## src/rtl/ecc_op_scheduler.sv

```systemverilog
// ecc_op_scheduler: command-level sequencer for the ECC engines.
// Accepts a single-engine op or a full ECDSA SIGN, pulses the matching engine
// enable for one cycle, waits for that engine's done, retries SIGN from RAND
// when r or s is zero, and reports the outcome with a one-cycle status pulse.
//
// Optional feature: define SCHED_WATCHDOG_EN to build the per-stage WAIT
// watchdog (err 10 after TMO_CYC WAIT cycles). Undefined: WAIT ends only on
// the active done or abort.
//
// Ports:
//   clk, rst             clock, synchronous active-high reset
//   cmd_vld, cmd_op      command handshake (op: 000 RAND, 001 INVS, 010 R,
//                        011 S, 101 MMUL, 111 SIGN; 100/110 illegal)
//   cmd_rdy              high only in IDLE
//   abort                terminate the running command (ISSUE/WAIT only)
//   *_done, r_zero, s_zero   engine completion pulses and zero qualifiers
//   en_*                 one-cycle engine start pulses
//   busy, stage          not-IDLE flag and active stage code
//   seq_done, seq_err, err_code, retry_cnt   completion status
module ecc_op_scheduler #(
  parameter int unsigned TMO_CYC   = 4096,
  parameter int unsigned MAX_RETRY = 3,
  parameter int unsigned CNT_W     = 13
) (
  input  logic       clk,
  input  logic       rst,
  input  logic       cmd_vld,
  input  logic [2:0] cmd_op,
  output logic       cmd_rdy,
  input  logic       abort,
  input  logic       rand_done,
  input  logic       mmul_done,
  input  logic       invs_done,
  input  logic       r_done,
  input  logic       s_done,
  input  logic       r_zero,
  input  logic       s_zero,
  output logic       en_rand,
  output logic       en_mmul,
  output logic       en_invs,
  output logic       en_r,
  output logic       en_s,
  output logic       busy,
  output logic [2:0] stage,
  output logic       seq_done,
  output logic       seq_err,
  output logic [1:0] err_code,
  output logic [1:0] retry_cnt
);

  localparam int unsigned OP_W  = 3;
  localparam int unsigned ERR_W = 2;
  localparam int unsigned RTY_W = 2;
  localparam int unsigned EN_W  = 5;

  localparam logic [OP_W-1:0] OP_RAND = 3'b000;
  localparam logic [OP_W-1:0] OP_INVS = 3'b001;
  localparam logic [OP_W-1:0] OP_R    = 3'b010;
  localparam logic [OP_W-1:0] OP_S    = 3'b011;
  localparam logic [OP_W-1:0] OP_MMUL = 3'b101;
  localparam logic [OP_W-1:0] OP_SIGN = 3'b111;

  localparam logic [ERR_W-1:0] ERR_NONE  = 2'b00;
  localparam logic [ERR_W-1:0] ERR_ILL   = 2'b01;
  localparam logic [ERR_W-1:0] ERR_TMO   = 2'b10;
  localparam logic [ERR_W-1:0] ERR_ABORT = 2'b11;

  // Elaboration-time parameter sanity.
  if (MAX_RETRY >= (32'd1 << RTY_W)) begin : g_bad_retry
    $error("MAX_RETRY does not fit in retry_cnt");
  end
  if (TMO_CYC == 0 || (CNT_W < 32 && TMO_CYC >= (32'd1 << CNT_W))) begin : g_bad_tmo
    $error("TMO_CYC does not fit in CNT_W bits");
  end

  typedef enum logic [1:0] {IDLE, ISSUE, WAIT, FIN} state_e;

  state_e            state_q, state_d;
  logic [OP_W-1:0]   stage_q, stage_d;
  logic              sign_q, sign_d;
  logic [ERR_W-1:0]  err_q, err_d;
  logic [RTY_W-1:0]  retry_q, retry_d;
  logic [EN_W-1:0]   en_q, en_d;
  logic              seq_done_q, seq_done_d;
  logic              seq_err_q, seq_err_d;
  logic              act_done_c, zero_hit_c, illegal_c;
`ifdef SCHED_WATCHDOG_EN
  logic [CNT_W-1:0]  wdog_q, wdog_d;
`endif

  // One-hot enable vector for a stage: bit 0 RAND, 1 MMUL, 2 INVS, 3 R, 4 S.
  function automatic logic [EN_W-1:0] stage_en(input logic [OP_W-1:0] st);
    case (st)
      OP_RAND: stage_en = 5'b00001;
      OP_MMUL: stage_en = 5'b00010;
      OP_INVS: stage_en = 5'b00100;
      OP_R:    stage_en = 5'b01000;
      OP_S:    stage_en = 5'b10000;
      default: stage_en = 5'b00000;
    endcase
  endfunction

  // SIGN stage order: RAND -> MMUL -> R -> INVS -> S.
  function automatic logic [OP_W-1:0] next_stage(input logic [OP_W-1:0] st);
    case (st)
      OP_RAND: next_stage = OP_MMUL;
      OP_MMUL: next_stage = OP_R;
      OP_R:    next_stage = OP_INVS;
      OP_INVS: next_stage = OP_S;
      default: next_stage = OP_RAND;
    endcase
  endfunction

  // Only the done of the active stage is meaningful.
  always_comb begin
    act_done_c = 1'b0;
    case (stage_q)
      OP_RAND: act_done_c = rand_done;
      OP_MMUL: act_done_c = mmul_done;
      OP_INVS: act_done_c = invs_done;
      OP_R:    act_done_c = r_done;
      OP_S:    act_done_c = s_done;
      default: act_done_c = 1'b0;
    endcase
  end

  assign zero_hit_c = sign_q && (((stage_q == OP_R) && r_zero) ||
                                 ((stage_q == OP_S) && s_zero));
  assign illegal_c  = (cmd_op == 3'b100) || (cmd_op == 3'b110);

  // Next-state and registered-output logic.
  always_comb begin
    state_d = state_q;
    stage_d = stage_q;
    sign_d  = sign_q;
    err_d   = err_q;
    retry_d = retry_q;
`ifdef SCHED_WATCHDOG_EN
    wdog_d  = wdog_q;
`endif
    case (state_q)
      IDLE: begin
        if (cmd_vld) begin
          retry_d = '0;
          err_d   = ERR_NONE;
          sign_d  = (cmd_op == OP_SIGN);
          stage_d = (cmd_op == OP_SIGN) ? OP_RAND : cmd_op;
          if (illegal_c) begin
            err_d   = ERR_ILL;
            state_d = FIN;
          end else begin
            state_d = ISSUE;
          end
        end
      end
      ISSUE: begin
`ifdef SCHED_WATCHDOG_EN
        wdog_d = '0;
`endif
        if (abort) begin
          err_d   = ERR_ABORT;
          state_d = FIN;
        end else begin
          state_d = WAIT;
        end
      end
      WAIT: begin
        if (abort) begin
          err_d   = ERR_ABORT;
          state_d = FIN;
        end else if (act_done_c) begin
          if (!sign_q) begin
            state_d = FIN;
          end else if (zero_hit_c) begin
            // Zero r or s: restart from RAND while retries remain.
            if (retry_q < RTY_W'(MAX_RETRY)) begin
              retry_d = retry_q + RTY_W'(1);
              stage_d = OP_RAND;
              state_d = ISSUE;
            end else begin
              err_d   = ERR_ABORT;
              state_d = FIN;
            end
          end else if (stage_q == OP_S) begin
            state_d = FIN;
          end else begin
            stage_d = next_stage(stage_q);
            state_d = ISSUE;
          end
        end
`ifdef SCHED_WATCHDOG_EN
        else if (wdog_q == CNT_W'(TMO_CYC - 1)) begin
          err_d   = ERR_TMO;
          state_d = FIN;
        end else begin
          wdog_d = wdog_q + CNT_W'(1);
        end
`endif
      end
      FIN:     state_d = IDLE;
      default: state_d = IDLE;
    endcase

    // Outputs are registered: decode them from the state being entered.
    en_d       = (state_d == ISSUE) ? stage_en(stage_d) : '0;
    seq_done_d = (state_d == FIN);
    seq_err_d  = (state_d == FIN) && (err_d != ERR_NONE);
  end

  // State and output registers.
  always_ff @(posedge clk) begin
    if (rst) begin
      state_q    <= IDLE;
      stage_q    <= '0;
      sign_q     <= 1'b0;
      err_q      <= ERR_NONE;
      retry_q    <= '0;
      en_q       <= '0;
      seq_done_q <= 1'b0;
      seq_err_q  <= 1'b0;
`ifdef SCHED_WATCHDOG_EN
      wdog_q     <= '0;
`endif
    end else begin
      state_q    <= state_d;
      stage_q    <= stage_d;
      sign_q     <= sign_d;
      err_q      <= err_d;
      retry_q    <= retry_d;
      en_q       <= en_d;
      seq_done_q <= seq_done_d;
      seq_err_q  <= seq_err_d;
`ifdef SCHED_WATCHDOG_EN
      wdog_q     <= wdog_d;
`endif
    end
  end

  assign {en_s, en_r, en_invs, en_mmul, en_rand} = en_q;
  assign cmd_rdy   = (state_q == IDLE);
  assign busy      = (state_q != IDLE);
  assign stage     = stage_q;
  assign seq_done  = seq_done_q;
  assign seq_err   = seq_err_q;
  assign err_code  = err_q;
  assign retry_cnt = retry_q;

endmodule

```

## config.mk

```make
export PLATFORM = asap7
export DESIGN_NAME = ecc_op_scheduler
export DESIGN_NICKNAME = d
export VERILOG_FILES = /design/src/rtl/ecc_op_scheduler.sv
export SDC_FILE = /design/constraint.sdc
export NUM_CORES = 1
export LEC_CHECK = 0
export BUFFER_PORTS_ARGS = -buffer_cell BUFx4_ASAP7_75t_R
export CAP_MARGIN = 20
export CORE_ASPECT_RATIO = 1.75
export CORE_MARGIN = 1
export CORE_UTILIZATION = 54
export CORNER = WC
export CTS_CLUSTER_SIZE = 28
export DETAILED_ROUTE_END_ITERATION = 7
export GPL_TIMING_DRIVEN = 0
export PLACE_DENSITY = 0.83
export SYNTH_ARGS = -nofsm -noshare
export SYNTH_HDL_FRONTEND = slang
export SYNTH_SLANG_ARGS = --single-unit
export TNS_END_PERCENT = 50
```

## constraint.sdc

```tcl
# times in ps, capacitances in fF
create_clock -name clk -period 560 [get_ports clk]
set_input_delay 0 -clock clk [delete_from_list [all_inputs] [get_ports clk]]
set_output_delay 0 -clock clk [all_outputs]
set_load 0.5 [all_outputs]
```

==> report_table.html <==
<table>
<tr><th>Metric</th><th>Value</th></tr>
<tr><th colspan="2">Timing</th></tr>
<tr><td>Slew at the pin closest to its max-slew limit</td><td>~120 ps</td></tr>
<tr><td>Worst clock skew</td><td>roughly 6.6 ps</td></tr>
<tr><td>Minimum period implied by the final worst setup slack</td><td>roughly 490 ps</td></tr>
<tr><td>RSZ-0062 raised after global routing</td><td>false</td></tr>
<tr><td>Final Setup Violations</td><td>0</td></tr>
<tr><td>Setup_tns</td><td>0 ps</td></tr>
<tr><td>Max-slew headroom</td><td>0.630</td></tr>
<tr><td>Ratio of final minimum period to clock period</td><td>0.879</td></tr>
<tr><td>Final Hold Violating Endpoints</td><td>0</td></tr>
<tr><td>Slew Limit Fails</td><td>0</td></tr>
<tr><td>Highest attainable clock frequency</td><td>just over 2 GHz</td></tr>
<tr><th colspan="2">Setup path</th></tr>
<tr><td>Critical path startpoint category</td><td>flop</td></tr>
<tr><td>Capturing element type of the critical path</td><td>flop</td></tr>
<tr><td>Worst Reg2Reg Path Length in Cells</td><td>7</td></tr>
<tr><td>Worst flop-to-flop path endpoint</td><td>en_q[4]</td></tr>
<tr><td>Crit Path Category</td><td>reg -&gt; reg</td></tr>
<tr><td>Biggest fanout along the worst timing path</td><td>8</td></tr>
<tr><td>Reg-to-reg setup timing slack</td><td>68 ps</td></tr>
<tr><td>Capturing instance or port of the critical path</td><td>en_q[4]</td></tr>
<tr><td>WP data arrival</td><td>approximately 540 ps</td></tr>
<tr><td>WP data required</td><td>612 ps</td></tr>
<tr><td>Source of the critical timing path</td><td>stage[1]</td></tr>
<tr><td>Start of the worst register-to-register path</td><td>stage[1]</td></tr>
<tr><th colspan="2">Clock tree</th></tr>
<tr><td>Clock insertion delay at the later pin of the skew report</td><td>68 ps</td></tr>
<tr><td>Post-CTS sizing</td><td>0</td></tr>
<tr><td>Cts hold-fix bufs</td><td>3</td></tr>
<tr><td>Htree depth</td><td>1</td></tr>
<tr><td>Clk slew on worst S/H paths</td><td>a little under 50 ps</td></tr>
<tr><td>Clock sink count</td><td>17</td></tr>
<tr><td>Total CTS buffers</td><td>3</td></tr>
<tr><td>Number of buffers between clock root and the deepest sink</td><td>2</td></tr>
<tr><td>Setup Buffers After CTS</td><td>0</td></tr>
<tr><td>Clock tree root driver cell</td><td>BUFx2_ASAP7_75t_R</td></tr>
<tr><td>TritonCTS clock tree</td><td>done</td></tr>
<tr><th colspan="2">Run</th></tr>
<tr><td>Max-cap violations</td><td>0</td></tr>
<tr><th colspan="2">Synthesis</th></tr>
<tr><td>Net Count, Synth</td><td>152</td></tr>
<tr><td>Synthesized-area fraction occupied by and/or/nand/nor cells</td><td>0.335</td></tr>
<tr><td>Unique cell type count in the Yosys netlist</td><td>27</td></tr>
<tr><td>Gate Count Post-Synth</td><td>roughly 140</td></tr>
<tr><td>Synthesis warning total</td><td>1</td></tr>
<tr><td>Adder and majority cell fraction of the synthesized area</td><td>0</td></tr>
<tr><td>Parity-gate share of the synthesized area counting xor and xnor cells</td><td>0.00978</td></tr>
<tr><td>Sequential fraction of the synthesis area</td><td>0.302</td></tr>
<tr><td>Area of the mapped netlist</td><td>16.4 um2</td></tr>
<tr><td>Flip-flop and latch count after synthesis</td><td>17</td></tr>
<tr><td>Largest family of logic cells by synthesized area</td><td>simple AND/OR/NAND/NOR gates</td></tr>
<tr><td>Synthesized area per cell</td><td>approximately 0.12 um2</td></tr>
<tr><td>Post-synthesis compound-gate area fraction</td><td>0.254</td></tr>
<tr><th colspan="2">Pwr</th></tr>
<tr><td>LEAKAGE</td><td>between 300 and 400 nW</td></tr>
<tr><td>Power per standard cell area</td><td>4050 nW/um2</td></tr>
<tr><td>Worst supply voltage drop on vdd</td><td>roughly 1.6 mV</td></tr>
<tr><th colspan="2">Cells and area</th></tr>
<tr><td>Diodes inserted</td><td>0</td></tr>
<tr><td>Most common cell after layout, fill and taps aside</td><td>BUFx4_ASAP7_75t_R</td></tr>
<tr><td>Commonest cells after routing, fill and taps aside</td><td>BUFx4_ASAP7_75t_R, INVx1_ASAP7_75t_R, DFFHQNx1_ASAP7_75t_R, AND3x1_ASAP7_75t_R, AND2x2_ASAP7_75t_R</td></tr>
<tr><td>Share of layout cells above drive strength 1</td><td>0.446</td></tr>
<tr><td>Fillers</td><td>between 150 and 200</td></tr>
<tr><td>Final core area utilization</td><td>0.749</td></tr>
<tr><td>NumNets Final</td><td>190</td></tr>
<tr><td>Area Overhead vs Synth</td><td>31.6%</td></tr>
<tr><th colspan="2">Placed design</th></tr>
<tr><td>Estimated wirelength of the detail-placed design</td><td>274 um</td></tr>
<tr><td>Count of buffers from port buffering</td><td>29</td></tr>
<tr><td>Placer's final routability congestion estimate</td><td>about 0.53</td></tr>
<tr><th colspan="2">Detailed routing</th></tr>
<tr><td>WL final</td><td>between 300 and 400 um</td></tr>
<tr><td>Routed len/inst</td><td>approximately 1.5 um</td></tr>
<tr><td>Vias after detailed routing</td><td>1361</td></tr>
<tr><td>First DRT Iteration DRCs</td><td>10</td></tr>
<tr><td>Antenna viol nets, final</td><td>0</td></tr>
<tr><td>Drt first pass iters</td><td>2</td></tr>
<tr><td>Via-per-instance ratio</td><td>around 6</td></tr>
<tr><td>DRC errors left</td><td>0</td></tr>
<tr><th colspan="2">GRT</th></tr>
<tr><td>Gr usage total</td><td>0.0759</td></tr>
<tr><td>First-pass GRT wire length</td><td>547 um</td></tr>
<tr><td>Maximum number of pins on one net before global-route repair</td><td>11</td></tr>
<tr><td>Overflow after GRT</td><td>0</td></tr>
<tr><td>Number of global-route vias before repair</td><td>~1300</td></tr>
<tr><th colspan="2">Floorplanning</th></tr>
<tr><td>Width of the die</td><td>6.17 um</td></tr>
<tr><td>Initial core utilization</td><td>0.569</td></tr>
<tr><td>Core Region</td><td>28.8 um2</td></tr>
<tr><td>Number of standard-cell rows in the floorplan</td><td>26</td></tr>
<tr><td>Total I/O pin count</td><td>30</td></tr>
<tr><td>Vertical extent of the die</td><td>9.29 um</td></tr>
<tr><td>Die footprint</td><td>around 57 um2</td></tr>
<tr><th colspan="2">Hold path</th></tr>
<tr><td>Type of the tightest min-delay check</td><td>in -&gt; reg</td></tr>
<tr><th colspan="2">Run status</th></tr>
<tr><td>Result of the run</td><td>finished clean</td></tr>
</table>
kinds of logic (layout without fill, tap and decap cells):
group | Yosys count | after routing
buf+inv | 26 | 63
flops | 17 | 17
xor+xnor | 1 | 1
simple gates | 57 | 57
compound gates | 37 | 37
worst max-delay path, stage by stage (launching register included):
cell                  delay (ps)
DFFHQNx1_ASAP7_75t_R         130
INVx4_ASAP7_75t_R             38
AND3x1_ASAP7_75t_R            55
AND3x1_ASAP7_75t_R            64
AOI21x1_ASAP7_75t_R           22
OR4x1_ASAP7_75t_R             71
NAND3x1_ASAP7_75t_R           37
AND4x2_ASAP7_75t_R            56
how the worst min path moves through the flow:
stage,start,to,cells past startpoint
after floorplan,rst,retry_cnt[0],1
after global placement,rst,retry_cnt[0],2
after detailed placement,rst,retry_cnt[0],2
after CTS,cmd_op[1],sign_q,3
after global routing,cmd_op[0],sign_q,3
final,cmd_op[0],sign_q,3
Yosys cell counts:
cell type | instances | share of area
AO32x1_ASAP7_75t_R | 4 | 0.028
BUFx6f_ASAP7_75t_R | 3 | 0.027
INVx1_ASAP7_75t_R | 18 | 0.048
OR3x1_ASAP7_75t_R | 1 | 0.0053
OA211x2_ASAP7_75t_R | 2 | 0.014
NAND2x1_ASAP7_75t_R | 8 | 0.043
AOI211x1_ASAP7_75t_R | 2 | 0.021
AND2x2_ASAP7_75t_R | 12 | 0.064
AND4x1_ASAP7_75t_R | 3 | 0.019
OAI22x1_ASAP7_75t_R | 2 | 0.018
AO21x1_ASAP7_75t_R | 11 | 0.059
OR4x1_ASAP7_75t_R | 2 | 0.012
INVx3_ASAP7_75t_R | 1 | 0.0044
DFFHQNx1_ASAP7_75t_R | 17 | 0.30
OR2x2_ASAP7_75t_R | 5 | 0.027
XOR2x2_ASAP7_75t_R | 1 | 0.0098
OA21x2_ASAP7_75t_R | 8 | 0.050
NOR2x1_ASAP7_75t_R | 8 | 0.043
AND3x1_ASAP7_75t_R | 12 | 0.064
NAND3x1_ASAP7_75t_R | 2 | 0.020
AND5x2_ASAP7_75t_R | 1 | 0.018
AO211x2_ASAP7_75t_R | 1 | 0.014
OAI21x1_ASAP7_75t_R | 2 | 0.014
AOI21x1_ASAP7_75t_R | 5 | 0.036
BUFx2_ASAP7_75t_R | 2 | 0.0089
AND4x2_ASAP7_75t_R | 3 | 0.021
INVx4_ASAP7_75t_R | 2 | 0.011
registers in the layout, summed over array words and instances (netlist names):
name and flops:
err_code 2, sign_q 1, seq_done 1, stage 3
retry_cnt 2, state_q 2, en_q 5, seq_err 1
area by class of cell:
cell class	count	area, um2	area share
inverters	21	1.04	0.0479
clock buffers	4	0.423	0.0196
repair buffers	33	3.25	0.151
well taps	52	1.52	0.0702
plain buffers	5	0.583	0.0270
flip-flops and latches	17	4.96	0.230
multi-input cells	95	9.83	0.455
routing by layer:
metal  vias up  GRT usage  wire, um  share of wire
M1         547          -         -              -
M5           0     0.0350        14          0.042
M7           -          0         0              0
M4          17     0.0357        29          0.087
M3          65      0.169       188           0.56
M2         732      0.125       102           0.30
M6           0          0         0              0
power breakdown:
group | total, W | leakage (nW) | internal, W | switching, W
Clock | 0.0000193 | 7.07 | 0.0000102 | 0.00000916
Sequential | 0.0000342 | 44.6 | 0.0000324 | 0.00000181
Combinational | 0.0000338 | 249 | 0.0000182 | 0.0000154
through the flow:
step / setup WS, ps / hold slack, ps / cells / power, W / cell area [um2]
2_1_floorplan: 109 / -8.68 / 138 / 0.0000588 / 16.4
3_3_place_gp: 79.1 / 34.5 / 219 / 0.0000682 / 20.9
3_5_place_dp: 77.9 / 35.8 / 219 / 0.0000687 / 20.9
4_1_cts: 74.4 / 1.63 / 226 / 0.0000873 / 21.5
5_1_grt: 60.1 / 1.85 / 227 / 0.0000898 / 21.6
6_report: 67.5 / 5.08 / 227 / 0.0000874 / 21.6
Power figures use the tool's default switching activity.
